File: src/rtl/sdram_req_arbiter_if.sv
// Bundle of the instruction port, data port and SDRAM controller signals of sdram_req_arbiter.
// The arbiter connects through the slave modport; the client/controller side uses master.
interface sdram_req_arbiter_if;
    logic        i_valid;
    logic [25:0] i_addr;
    logic        i_ready;
    logic        i_done;
    logic [31:0] i_rdata;

    logic        d_valid;
    logic [25:0] d_addr;
    logic [31:0] d_wdata;
    logic [1:0]  d_wlen;
    logic        d_ready;
    logic        d_done;
    logic [31:0] d_rdata;

    logic        err;

    logic [25:0] mem_address;
    logic [31:0] mem_wdata;
    logic [1:0]  mem_wlen;
    logic        mem_en_n;
    logic        mem_ready;
    logic [31:0] mem_rdata;

    modport slave (
        input  i_valid, i_addr, d_valid, d_addr, d_wdata, d_wlen, mem_ready, mem_rdata,
        output i_ready, i_done, i_rdata, d_ready, d_done, d_rdata, err,
               mem_address, mem_wdata, mem_wlen, mem_en_n
    );

    modport master (
        output i_valid, i_addr, d_valid, d_addr, d_wdata, d_wlen, mem_ready, mem_rdata,
        input  i_ready, i_done, i_rdata, d_ready, d_done, d_rdata, err,
               mem_address, mem_wdata, mem_wlen, mem_en_n
    );
endinterface

File: src/rtl/sdram_req_arbiter.sv
// Two-port (instruction/data) arbiter in front of a single-transaction SDRAM controller, with timeout.
// Define SDRAM_ARB_ROUND_ROBIN_EN for round-robin ties; otherwise the data port has fixed priority.
module sdram_req_arbiter #(
    parameter int TIMEOUT_CYCLES = 64
) (
    input  logic                 clk,
    input  logic                 rst,
    sdram_req_arbiter_if.slave   bus
);
    typedef enum logic [1:0] {IDLE, ISSUE, WAIT_DONE} state_t;

    localparam int              CNT_W    = $clog2(TIMEOUT_CYCLES) + 1;
    localparam logic [CNT_W-1:0] CNT_LAST = CNT_W'(TIMEOUT_CYCLES - 1);

    state_t           state;
    state_t           state_next;
    logic [CNT_W-1:0] cnt;
    logic             owner_d;
    logic             grant_d;
    logic             accept;
    logic             timeout;
    logic             complete;

`ifdef SDRAM_ARB_ROUND_ROBIN_EN
    logic             last_grant_d;

    always_comb begin
        grant_d = bus.d_valid;
        if (bus.d_valid && bus.i_valid) begin
            grant_d = !last_grant_d;
        end
    end

    always_ff @(posedge clk) begin
        if (rst) begin
            last_grant_d <= 1'b0;
        end else if (accept) begin
            last_grant_d <= grant_d;
        end
    end
`else
    always_comb begin
        grant_d = bus.d_valid;
    end
`endif

    assign accept       = (state == IDLE) && (bus.i_valid || bus.d_valid);
    assign bus.i_ready  = (state == IDLE) && bus.i_valid && !grant_d;
    assign bus.d_ready  = (state == IDLE) && bus.d_valid && grant_d;
    assign timeout      = (state != IDLE) && (cnt == CNT_LAST);
    assign bus.mem_en_n = (state != ISSUE);

    always_ff @(posedge clk) begin
        if (rst) begin
            state <= IDLE;
        end else begin
            state <= state_next;
        end
    end

    // Timeout takes precedence over a completion seen on the same edge.
    always_comb begin
        state_next = state;
        complete   = 1'b0;
        case (state)
            IDLE: begin
                if (accept) begin
                    state_next = ISSUE;
                end
            end
            ISSUE: begin
                if (timeout) begin
                    state_next = IDLE;
                end else if (!bus.mem_ready) begin
                    state_next = WAIT_DONE;
                end
            end
            WAIT_DONE: begin
                if (timeout) begin
                    state_next = IDLE;
                end else if (bus.mem_ready) begin
                    state_next = IDLE;
                    complete   = 1'b1;
                end
            end
            default: state_next = IDLE;
        endcase
    end

    always_ff @(posedge clk) begin
        if (rst) begin
            cnt             <= '0;
            owner_d         <= 1'b0;
            bus.mem_address <= '0;
            bus.mem_wdata   <= '0;
            bus.mem_wlen    <= '0;
            bus.i_done      <= 1'b0;
            bus.d_done      <= 1'b0;
            bus.err         <= 1'b0;
            bus.i_rdata     <= '0;
            bus.d_rdata     <= '0;
        end else begin
            bus.i_done <= 1'b0;
            bus.d_done <= 1'b0;
            bus.err    <= 1'b0;
            if (accept) begin
                cnt             <= '0;
                owner_d         <= grant_d;
                bus.mem_address <= grant_d ? bus.d_addr  : bus.i_addr;
                bus.mem_wdata   <= grant_d ? bus.d_wdata : 32'h0;
                bus.mem_wlen    <= grant_d ? bus.d_wlen  : 2'b00;
            end else if (state != IDLE) begin
                cnt <= cnt + 1'b1;
                if (timeout) begin
                    bus.err <= 1'b1;
                    if (owner_d) begin
                        bus.d_done  <= 1'b1;
                        bus.d_rdata <= '0;
                    end else begin
                        bus.i_done  <= 1'b1;
                        bus.i_rdata <= '0;
                    end
                end else if (complete) begin
                    // Data-port writes leave d_rdata untouched.
                    if (owner_d) begin
                        bus.d_done <= 1'b1;
                        if (bus.mem_wlen == 2'b00) begin
                            bus.d_rdata <= bus.mem_rdata;
                        end
                    end else begin
                        bus.i_done  <= 1'b1;
                        bus.i_rdata <= bus.mem_rdata;
                    end
                end
            end
        end
    end
endmodule

File: src/flat_wrapper.sv
// flat-port wrapper written by rule: the top's interface ports become plain ports
module sdram_req_arbiter_flat 
#(
    parameter int TIMEOUT_CYCLES = 64
)
  (clk, rst, bus_i_valid, bus_i_addr, bus_d_valid, bus_d_addr, bus_d_wdata, bus_d_wlen, bus_mem_ready, bus_mem_rdata, bus_i_ready, bus_i_done, bus_i_rdata, bus_d_ready, bus_d_done, bus_d_rdata, bus_err, bus_mem_address, bus_mem_wdata, bus_mem_wlen, bus_mem_en_n);
  sdram_req_arbiter_if bus_i ();
  input  logic clk;
  input  logic rst;
  input wire logic [$bits(bus_i.i_valid)-1:0] bus_i_valid;
  input wire logic [$bits(bus_i.i_addr)-1:0] bus_i_addr;
  input wire logic [$bits(bus_i.d_valid)-1:0] bus_d_valid;
  input wire logic [$bits(bus_i.d_addr)-1:0] bus_d_addr;
  input wire logic [$bits(bus_i.d_wdata)-1:0] bus_d_wdata;
  input wire logic [$bits(bus_i.d_wlen)-1:0] bus_d_wlen;
  input wire logic [$bits(bus_i.mem_ready)-1:0] bus_mem_ready;
  input wire logic [$bits(bus_i.mem_rdata)-1:0] bus_mem_rdata;
  output wire logic [$bits(bus_i.i_ready)-1:0] bus_i_ready;
  output wire logic [$bits(bus_i.i_done)-1:0] bus_i_done;
  output wire logic [$bits(bus_i.i_rdata)-1:0] bus_i_rdata;
  output wire logic [$bits(bus_i.d_ready)-1:0] bus_d_ready;
  output wire logic [$bits(bus_i.d_done)-1:0] bus_d_done;
  output wire logic [$bits(bus_i.d_rdata)-1:0] bus_d_rdata;
  output wire logic [$bits(bus_i.err)-1:0] bus_err;
  output wire logic [$bits(bus_i.mem_address)-1:0] bus_mem_address;
  output wire logic [$bits(bus_i.mem_wdata)-1:0] bus_mem_wdata;
  output wire logic [$bits(bus_i.mem_wlen)-1:0] bus_mem_wlen;
  output wire logic [$bits(bus_i.mem_en_n)-1:0] bus_mem_en_n;
  assign bus_i.i_valid = bus_i_valid;
  assign bus_i.i_addr = bus_i_addr;
  assign bus_i.d_valid = bus_d_valid;
  assign bus_i.d_addr = bus_d_addr;
  assign bus_i.d_wdata = bus_d_wdata;
  assign bus_i.d_wlen = bus_d_wlen;
  assign bus_i.mem_ready = bus_mem_ready;
  assign bus_i.mem_rdata = bus_mem_rdata;
  assign bus_i_ready = bus_i.i_ready;
  assign bus_i_done = bus_i.i_done;
  assign bus_i_rdata = bus_i.i_rdata;
  assign bus_d_ready = bus_i.d_ready;
  assign bus_d_done = bus_i.d_done;
  assign bus_d_rdata = bus_i.d_rdata;
  assign bus_err = bus_i.err;
  assign bus_mem_address = bus_i.mem_address;
  assign bus_mem_wdata = bus_i.mem_wdata;
  assign bus_mem_wlen = bus_i.mem_wlen;
  assign bus_mem_en_n = bus_i.mem_en_n;
  sdram_req_arbiter #(.TIMEOUT_CYCLES(TIMEOUT_CYCLES)) u_core (.clk(clk), .rst(rst), .bus(bus_i));
endmodule
File: config.mk
export PLATFORM = ihp-sg13g2
export DESIGN_NAME = sdram_req_arbiter_flat
export DESIGN_NICKNAME = d
export VERILOG_FILES = /design/src/rtl/sdram_req_arbiter_if.sv /design/src/rtl/sdram_req_arbiter.sv /design/src/flat_wrapper.sv
export SDC_FILE = /design/constraint.sdc
export NUM_CORES = 1
export LEC_CHECK = 0
export BUFFER_PORTS_ARGS = -buffer_cell sg13g2_buf_4
export CORE_MARGIN = 20
export CORE_UTILIZATION = 42
export DETAILED_ROUTE_END_ITERATION = 7
export PLACE_DENSITY = 0.79
export SYNTH_ARGS = -nofsm -noshare
export SYNTH_HDL_FRONTEND = slang
export SYNTH_SLANG_ARGS = --single-unit
File: constraint.sdc
create_clock -name clk -period 1.6 [get_ports clk]
set_input_delay 0.24 -clock clk [delete_from_list [all_inputs] [get_ports clk]]
set_output_delay 0.24 -clock clk [all_outputs]
set_load 0.01 [all_outputs]
* After elaboration in Yosys (flattened, before gate mapping)
Index checks and enable logic that the tools add are counted.
** Operators by class
- $add $sub $neg :: 1
- Equal/unequal tests :: 7
- Multiplexer cells :: 28
- Bitwise operators :: 3
- Reductions and logical operators :: 18
** Operator list (number)
- $mux W32 :: 10
- $mux W26 :: 1
- $mux W2 :: 6
- $mux W1 :: 10
- $add A7 B1 Y7 const B :: 1
- $eq A7 B6 Y1 const B :: 1
- $logic_and A1 B1 Y1 :: 6
- $ne A3 B2 Y1 const B :: 2
- $pmux W2 S3 :: 1
- $reduce_bool A2 Y1 :: 3
- $reduce_and A5 Y1 :: 1
- $logic_not A2 Y1 :: 2
- $ne A2 B1 Y1 const B :: 2
- $reduce_and A4 Y1 :: 1
- $not A1 Y1 :: 3
- $reduce_and A3 Y1 :: 1
- $reduce_or A3 Y1 :: 1
- $eq A2 B1 Y1 const B :: 1
- $eq A2 B2 Y1 const B :: 1
- $reduce_or A2 Y1 :: 1
- $logic_not A1 Y1 :: 1
- $logic_or A1 B1 Y1 :: 1
** Storage, ports and cells
- Bits in registers :: 137
- Output and inout port bits :: 130
- Word-level logic and storage cells :: 68

* Logic depth before layout (Yosys ltp)
Gate-level depths: netlist of the first run.
- Depth after elaboration :: 6
- Mapped depth :: 7
- Mapped depth without buffers :: 4

* Worst setup path before layout of the first run
OpenSTA, ideal clock, no wires.
- Path kind :: register -> register
- Start :: register u_core.cnt[4]
- End :: register u_core.bus.d_rdata[15] (netlist name)
- Setup time :: 122 ps
- Arrival :: 971 ps
- Required time :: 1478 ps
- Path slack :: 507 ps
- Cell stages (with the launch flop) :: 8
- Path buffers :: 3
- Period minus slack after synthesis :: 1093 ps
- Cell sequence :: dfrbpq_1 -> nand4_1 -> or4_1 -> buf_4 -> buf_8 -> buf_8 -> and3_1 -> mux2_1
** On the way
- Longest elaborated chain between the ends :: 6
- Elaborated cells between the ends (all ways) :: 8
- Classes of those cells :: eq/ne (1); mux (3); reduce/logical (4)
** RTL lines
- from (decl) :: RTL line sdram_req_arbiter.sv:17 : logic [CNT_W-1:0] cnt;
- from (signal assigned) :: RTL line sdram_req_arbiter.sv:113 : cnt <= cnt + 1'b1;
- $eq A7 B6 Y1 * :: RTL line sdram_req_arbiter.sv:50 : assign timeout = (state != IDLE) && (cnt == CNT_LAST);
- $logic_and A1 B1 Y1 * :: RTL line sdram_req_arbiter.sv:50
- $mux W1 :: RTL line sdram_req_arbiter.sv:79 : if (timeout) begin
- $mux W1 :: RTL line sdram_req_arbiter.sv:65 : case (state)
- $reduce_bool A2 Y1 (no line)
- $reduce_and A5 Y1 (no line)
Every way passes the cells marked *; elsewhere a longest branch is shown, timed or not.
A chain may end at the register's enable or synchronous reset.

* Final worst setup path of the first run
- Start :: register u_core.state[1]
- End :: output port bus_i_ready
** On the way
- Longest elaborated chain between the ends :: 3
** RTL lines
- from (decl) :: RTL line sdram_req_arbiter.sv:15 : state_t state;
- from (signal assigned) :: RTL line sdram_req_arbiter.sv:57 : state <= state_next;
- $logic_not A2 Y1 :: RTL line sdram_req_arbiter.sv:48 : assign bus.i_ready = (state == IDLE) && bus.i_valid && !grant_d;
- $logic_and A1 B1 Y1 (2 in a row) :: RTL line sdram_req_arbiter.sv:48
- to (decl) :: RTL line flat_wrapper.sv:18 : output wire logic [$bits(bus_i.i_ready)-1:0] bus_i_ready;
Every way passes these cells.

==> flow_summary.toml, run 1 <==
[yosys]
syn_area_sq_mm = 0.0118
ys_ff_latch = 137
synthSimpleGateAreaFrac = 0.194
synth.area.mux_share = 0.0889
synth_warnings = 1
ys.flop_type = "dfrbpq_1"
ys_seq_area_frac = 0.567
synth_comb_area_leader = "simple AND/OR/NAND/NOR gates"
synth_cell_type_count = 29
synth_compound_area_frac = 0.0570
syn_inst = 649
synth_xor_area_frac = 0.00858
postSynthAreaPerCell_sq_um = 18.2

[cells_and_area]
diodes = 0
post-route-cell-area_sq_mm = 0.0181
nNetsFinal = 1240
area_growth_pct = 53.1
drive_gt1_frac = 0.278

[place]
portBuffers = 252
dpl.hpwl_um = 22700
routabilityCongestion = 0.551
place_area_sq_mm = 0.0164

[cts]
ctsResizeCount = 0
clock-sinks = 137
h-tree-depth = 5
postCtsSetupRepairBufs = 0
cts_tree = "done"
clk_pin_slew_ps = 30
cts_buffers = 49
worstSkewPairLatency_ps = 370
cts.root.buffer_cell = "buf_8"
cts_hold_buf = 0
ctsLongestPathBuffers = 3

[floorplanning]
ioPinCount = 253
die_h_um = 208
die_w_um = 208
initial_utilization = 0.435
rows = 43
design.core.area_sq_mm = 0.0272
nWellTaps = 0
dieArea_sq_mm = 0.0432

[sta]
worstMarginPinSlew_ps = 299
hold_viol = 0
timing.fmax_mhz = 689
final.setup_skew_ps = 12.2
period_share = 0.908
rsz0062_at_grt = "no"
setup_viol = 0
fin_crit_ps = 1450
report.final.slew_viol_count = 0
drv_fanout = 1
fin_tns_setup_ps = 0
finalHoldWorstSlack_ps = 45.0
relSlewSlack = 0.881

[power]
p_per_area_mw_per_mm2 = 546
peakVddDrop_uv = 9880
leakage_nw = 726

[global_route]
grt_pass1_vias = 5981
grt_pass1_wl_um = 42300
overflow = 0
antenna_found_initial = 0
grt_usage = 0.0876
grt_max_degree = 17

[critical_path]
crit_arrival_ps = 1210
cp.required_ps = 1360
reg2reg_slack_ps = 230
start_kind = "register"
end_kind = "primary output"
crit_path_max_fanout = 6
timing_worst_setup_path_type = "reg2out"

[detailed_routing]
metal4WireLength_um = 561
initialDrtViolationCount = 256
wl_metal2_um = 15300
post_drt_wl_per_cell_um = 25.0
first_pass_iters = 4
routed_wl_um = 28100
vias = 5622
drtAntennaViolNets = 0
vias_per_cell = 5.00
route.metal3.wl_um = 12300
drc_errors = 0

[worst_hold_path]
min_path_type = "in2reg"

[run_status]
outcome = "complete, but fails checks"
failed_checks = "fanout limit"

[run]
drv_cap = 0
critical path: stages, from the launching register on:
cell and delay, ps:
dfrbpq_1 220, nor2_1 170, buf_1 150, nand2_1 100
nor2_1 80, buf_4 120
layer usage:
layer   vias up  part of all wire  track usage
Metal3       82              0.44        0.135
Metal1     3069                 -            -
Metal2     2471              0.54        0.225
Metal5        -                 0            0
Metal4        0             0.020     0.000312
area by class of cell:
| cell class | count | area, sq um |
|---|---|---|
| inverters | 68 | 370 |
| fillers | 1313 | 9100 |
| tie cells | 137 | 994 |
| repair buffers | 334 | 4380 |
| clock inverters | 9 | 49.0 |
| flip-flops and latches | 137 | 6710 |
| multi-input cells | 390 | 4120 |
| clock buffers | 49 | 1500 |
where the power goes:
part | total [mW] | internal (mW) | switching [mW]
combinational | 0.801 | 0.429 | 0.371
clock | 4.21 | 2.98 | 1.23
sequential | 4.90 | 4.84 | 0.0601
synth_stat cells (all sizes together), types with 4 or more instances:
master / number / area (sq um)
and3: 33 / 419
nor3: 29 / 270
mux2: 58 / 1050
dfrbpq: 137 / 6710
nor2b: 32 / 290
nor2: 65 / 475
xor2: 4 / 58.1
o21ai: 70 / 635
nand4: 34 / 370
and2: 6 / 54.4
nand2: 41 / 298
buf: 53 / 630
inv: 68 / 370
through the flow:
stage               utilization  worst slack [ps]  cells  power, mW
floorplan                     -               507    785       5.26
global placement          0.604               259   1058       5.70
detailed placement        0.604               203   1058       5.71
CTS                       0.661               135   1116       9.94
global route              0.666              32.4   1124       10.2
finish                    0.666               148   1124       9.91
state kept, by name, indices dropped and copies added (netlist names):
| signal | flops |
|---|---|
| u_core.bus.mem_wlen | 2 |
| u_core.owner_d | 1 |
| u_core.bus.i_done | 1 |
| u_core.bus.mem_address | 26 |
| u_core.cnt | 7 |
| u_core.bus.err | 1 |
| u_core.bus.d_rdata | 32 |
| u_core.bus.i_rdata | 32 |
| u_core.bus.d_done | 1 |
| u_core.bus.mem_wdata | 32 |
| u_core.state | 2 |
path summary, 6_finish.rpt:
| check | start | endpoint | cells past startpoint |
|---|---|---|---|
| hold reg to reg | u_core.bus.mem_wdata[5] | u_core.bus.mem_wdata[5] | 2 |
| setup reg to reg | u_core.cnt[4] | u_core.bus.d_rdata[30] | 6 |
| hold / removal | bus_d_wdata[0] | u_core.bus.mem_wdata[0] | 3 |
| setup / recovery | u_core.state[1] | bus_i_ready | 5 |
kinds of logic after synthesis:
logic type | count (synthesis)
AO/OA/AOI/OAI | 74
XOR/XNOR | 7
buffers and inverters | 121
flip-flops | 137
multiplexers | 58
other | 1
AND/OR/NAND/NOR | 251
cell usage in the layout (no fill, tap or decap), types with 33 or more instances in the layout:
cell | netlist | final
tiehi | 1 | 137
o21ai_1 | 70 | 70
buf_1 | 18 | 65
nand2_1 | 41 | 41
nand4_1 | 34 | 34
inv_1 | 68 | 77
and3_1 | 33 | 33
dfrbpq_1 | 137 | 137
buf_8 | 2 | 35
nor2_1 | 64 | 64
mux2_1 | 58 | 58
buf_4 | 8 | 253
(Power assumes the default switching activity.)
==> run 2, diff against run 1 <==
Settings changed: PLACE_DENSITY 0.79 to not set, PLACE_DENSITY_LB_ADDON set to 0.3, SLEW_MARGIN set to 10.
==> run 2 against run 1 <==
Effect of this change:
- the run still ends with fanout limit unresolved
- sequential power about the same
- clock skew down 3.2 ps
- die area unchanged
- routed wire length is 1.6% higher
- fmax grew 7.2%
- setup slack improved by 98 ps
- flip-flop and latch count unchanged
- global-route usage up 0.080 points
- combinational power is 1% lower
- critical path depth up 2
- via count decreased by 1.5%
- cell count fell by 0.44%
- critical endpoint is now u_core.bus.d_rdata[6]
- highest routed layer is now Metal5
==> flow_summary.toml, run 2 (synthesis results as in run 1) <==
[cells_and_area]
largestRegisters = "u_core.bus.d_rdata (32), u_core.bus.i_rdata (32), u_core.bus.mem_wdata (32)"
drive_gt1_frac = 0.279
final_cell_mix = "buf_4 (255), dfrbpq_1 (137), tiehi (137)"
nNetsFinal = 1235
post-route-cell-area_sq_mm = 0.0180
diodes = 0
nFillCells = 1356
area_growth_pct = 52.1
final-instance-count-excl-fill = 1119
final_common_cell = "buf_4"

[sta]
timing.fmax_mhz = 738
period_share = 0.847
final.setup_skew_ps = 9.02
relSlewSlack = 0.851
fin_crit_ps = 1350
setup_viol = 0
report.final.slew_viol_count = 0
rsz0062_at_grt = "no"
hold_viol = 0
worstMarginPinSlew_ps = 372
post-route-worst-setup-slack_ps = 245
drv_fanout = 1
fin_tns_setup_ps = 0

[critical_path]
crit_slowest_cell = "mux2_1"
reg2reg_slack_ps = 250
r2r_cells = 7
crit_arrival_ps = 1600
start_kind = "register"
cp.required_ps = 1850
slowest_delay_ps = 220
reg2reg_from = "u_core.state[1]"
end_kind = "register"
crit_chain = "nor2_1 -> buf_1 -> nor2_1 -> o21ai_1 -> buf_4 -> buf_1 -> mux2_1"
timing_worst_setup_path_type = "reg2reg"
path_buf_inv = 3
crit_path_max_fanout = 8
cp_top_family = "buffers and inverters"
worstReg2RegEnd = "u_core.bus.d_rdata[6]"

[floorplanning]
die_h_um = 208
initial_utilization = 0.435
die_w_um = 208
dieArea_sq_mm = 0.0432
rows = 43
nWellTaps = 0
ioPinCount = 253
design.core.area_sq_mm = 0.0272

[place]
portBuffers = 252
placed_cells = 1061
routabilityCongestion = 0.559
place_area_sq_mm = 0.0165
preCtsSetupSlack_ps = 243
dpl.hpwl_um = 23400

[detailed_routing]
vias = 5539
vias_per_cell = 4.95
routed_wl_um = 28500
metal4WireLength_um = 316
first_pass_iters = 5
route.metal3.wl_um = 13000
initialDrtViolationCount = 212
wl_metal2_um = 15200
drtAntennaViolNets = 0
drc_errors = 0
post_drt_wl_per_cell_um = 25.5

[power]
power_mw = 9.90
p_per_area_mw_per_mm2 = 549
peakVddDrop_uv = 6710
leakage_nw = 721

[cts]
clk_pin_slew_ps = 20
cts.root.buffer_cell = "buf_8"
cts_tree = "done"
cts_buffers = 49
ctsResizeCount = 0
ctsLongestPathBuffers = 3
clock-sinks = 137
postCtsSetupRepairBufs = 0
h-tree-depth = 5
worstSkewPairLatency_ps = 370
cts_hold_buf = 0

[worst_hold_path]
min_to = "u_core.state[1]"
hold_start = "bus_mem_ready"
hold_depth = 2
min_path_type = "in2reg"

[global_route]
grt_pass1_wl_um = 42400
grt_pass1_vias = 5981
grt_usage = 0.0884
grt_max_degree = 17
overflow = 0
antenna_found_initial = 0

[run]
drv_cap = 0

[run_status]
failed_checks = "fanout limit"
outcome = "complete, but fails checks"
==> run 2: changes by cell type in the layout (fill, tap and decap cells not counted), sizes merged <==
cell / before / now
buf: 375 / 378
dlygate4sd3: 8 / 0
==> run 2: per-layer routing <==
metal	share of wire	global-route usage
Metal5	0.00028	0
Metal2	0.53	0.219
Metal3	0.46	0.143
Metal4	0.011	0
==> run 2: stage by stage <==
step / util / hold slack [ps]
after CTS: 0.662 / 7.72
after detailed placement: 0.605 / 280
after global placement: 0.605 / 274
after global routing: 0.662 / 1.16
after floorplan: - / 288
final: 0.662 / 24.5
==> run 2: how the worst max path moves through the flow <==
stage                     depth (start not counted)                  endpoint             from  slack, ps
after floorplan                                   7    u_core.bus.d_rdata[15]    u_core.cnt[4]        510
after global placement                            6  u_core.bus.mem_wdata[20]      bus_d_valid        270
after detailed placement                          7     u_core.bus.d_rdata[6]    bus_mem_ready        240
after CTS                                         4               bus_i_ready  u_core.state[0]        250
after global routing                              7    u_core.bus.i_rdata[27]  u_core.state[0]        130
final                                             7     u_core.bus.d_rdata[6]  u_core.state[1]        250
==> run 2: final cells by class <==
| cell class | count | area, sq um | share of cell area |
|---|---|---|---|
| repair buffers | 329 | 4260 | 0.237 |
| clock buffers | 49 | 1500 | 0.0835 |
| flip-flops and latches | 137 | 6710 | 0.373 |
| clock inverters | 9 | 49.0 | 0.00272 |
| tie cells | 137 | 994 | 0.0552 |
| multi-input cells | 390 | 4120 | 0.229 |
| inverters | 68 | 370 | 0.0205 |
==> run 2: power by group <==
group / switching (mW) / internal (mW) / total (mW)
Combinational: 0.369 / 0.422 / 0.791
Sequential: 0.0588 / 4.84 / 4.89
Clock: 1.24 / 2.98 / 4.21
Total: 1.67 / 8.23 / 9.90
==> run 3, diff against run 2 <==
Clock period 1.6 ns to 1.4 ns, I/O delays scaled along.
==> run 3 against run 2 <==
Effect of this change:
- the flow still finishes with violations (fanout limit)
- largest cell class unchanged
- final area up 3.5%
- sequential share of layout area down 1.3 points
- power up 15%
- count of clock-buffer cells in the layout unchanged
- hold slack worse by 13 ps
- utilization up 2.3 points
- critical endpoint is now u_core.bus.mem_wdata[1]
- first-iteration DRC count up 11%
==> flow_summary.toml, run 3 (synthesis results as in run 1) <==
[place]
dpl.hpwl_um = 23300
routabilityCongestion = 0.558
placed_cells = 1062
preCtsSetupSlack_ps = 46.1
place_area_sq_mm = 0.0166
portBuffers = 252

[critical_path]
cp.required_ps = 1630
r2r_cells = 5
end_kind = "register"
crit_path_max_fanout = 8
start_kind = "register"
timing_worst_setup_path_type = "reg2reg"
crit_arrival_ps = 1470

[detailed_routing]
drtAntennaViolNets = 0
wl_metal2_um = 15300
vias_per_cell = 4.96
initialDrtViolationCount = 235
drc_errors = 0
vias = 5712
metal4WireLength_um = 637
route.metal3.wl_um = 13200
routed_wl_um = 29200
first_pass_iters = 4
post_drt_wl_per_cell_um = 25.3

[sta]
relSlewSlack = 0.895
worstMarginPinSlew_ps = 264
report.final.slew_viol_count = 0
setup_viol = 0
final.setup_skew_ps = 9.29
period_share = 0.889
fin_tns_setup_ps = 0
drv_fanout = 1
rsz0062_at_grt = "no"
finalHoldWorstSlack_ps = 11.6
post-route-worst-setup-slack_ps = 156
hold_viol = 0
fin_crit_ps = 1240
timing.fmax_mhz = 804

[power]
peakVddDrop_uv = 14800
clock_power_share = 0.423
p_sw_mw = 1.92
p_int_mw = 9.47
leakage_nw = 703
power_mw = 11.4
swShare = 0.168
seqPwrFrac = 0.492
comb_power_share = 0.086
p_per_area_mw_per_mm2 = 610

[run_status]
failed_checks = "fanout limit"
outcome = "complete, but fails checks"

[floorplanning]
design.core.area_sq_mm = 0.0272
die_w_um = 208
dieArea_sq_mm = 0.0432
rows = 43
die_h_um = 208
ioPinCount = 253
initial_utilization = 0.435
nWellTaps = 0

[cells_and_area]
final_core_util = 0.685
final-instance-count-excl-fill = 1152
area_growth_pct = 57.5
final_common_cell = "buf_4"
nNetsFinal = 1268
post-route-cell-area_sq_mm = 0.0187
largestRegisters = "u_core.bus.d_rdata (32), u_core.bus.i_rdata (32), u_core.bus.mem_wdata (32)"
final_cell_mix = "buf_4 (261), dfrbpq_1 (137), tiehi (137)"
diodes = 0
drive_gt1_frac = 0.289

[global_route]
overflow = 0
grt_pass1_wl_um = 43300
grt_usage = 0.0905
grt_pass1_vias = 6103
grt_max_degree = 17
antenna_found_initial = 0

[worst_hold_path]
min_path_type = "in2reg"
hold_depth = 3

[run]
drv_cap = 0

[cts]
h-tree-depth = 5
cts_buffers = 49
worstSkewPairLatency_ps = 370
cts.root.buffer_cell = "buf_8"
cts_tree = "done"
clock-sinks = 137
ctsLongestPathBuffers = 3
clk_pin_slew_ps = 30
run 3: timing repair:
action,4_1_cts,5_1_grt
hold endpoints to repair,22,7
setup endpoints to repair,0,48
resized for setup,0,3
hold buffers,21,7
setup buffers,0,4
run 3: path summary, 6_finish.rpt:
kind / from / end / slack (ps)
hold / removal: bus_d_wdata[11] / u_core.bus.mem_wdata[11] / 10
setup / recovery: u_core.state[1] / u_core.bus.mem_wdata[1] / 160
hold reg to reg: u_core.bus.mem_wdata[11] / u_core.bus.mem_wdata[11] / 280
setup reg to reg: u_core.state[1] / u_core.bus.mem_wdata[1] / 160
run 3: metal layers:
layer | GRT usage | vias up | part of all wire
Metal5 | 0 | - | 0
Metal4 | 0.00187 | 0 | 0.022
Metal1 | - | 3124 | -
Metal3 | 0.146 | 79 | 0.45
Metal2 | 0.222 | 2509 | 0.52
run 3: area by class of cell:
type	count	area (sq um)
Fill cell	1286	8570
Sequential cell	137	6710
Timing Repair Buffer	362	4900
Multi-Input combinational cell	390	4130
Clock buffer	49	1500
Tie cell	137	994
Inverter	68	370
Clock inverter	9	49.0
run 3: power by group through the flow:
stage	registers (mW)	logic, mW	clock network [mW]
after floorplan	5.65	0.363	0
after global placement	5.63	0.905	0
after detailed placement	5.64	0.914	0
after CTS	5.59	0.958	4.87
after global routing	5.60	1.07	5.09
final	5.59	0.973	4.81
run 3: worst max-delay path, stage by stage, from the launching register on:
cell	delay [ps]
dfrbpq_1	220
nor2_2	140
and2_1	160
nand2_1	240
buf_1	220
o21ai_1	120
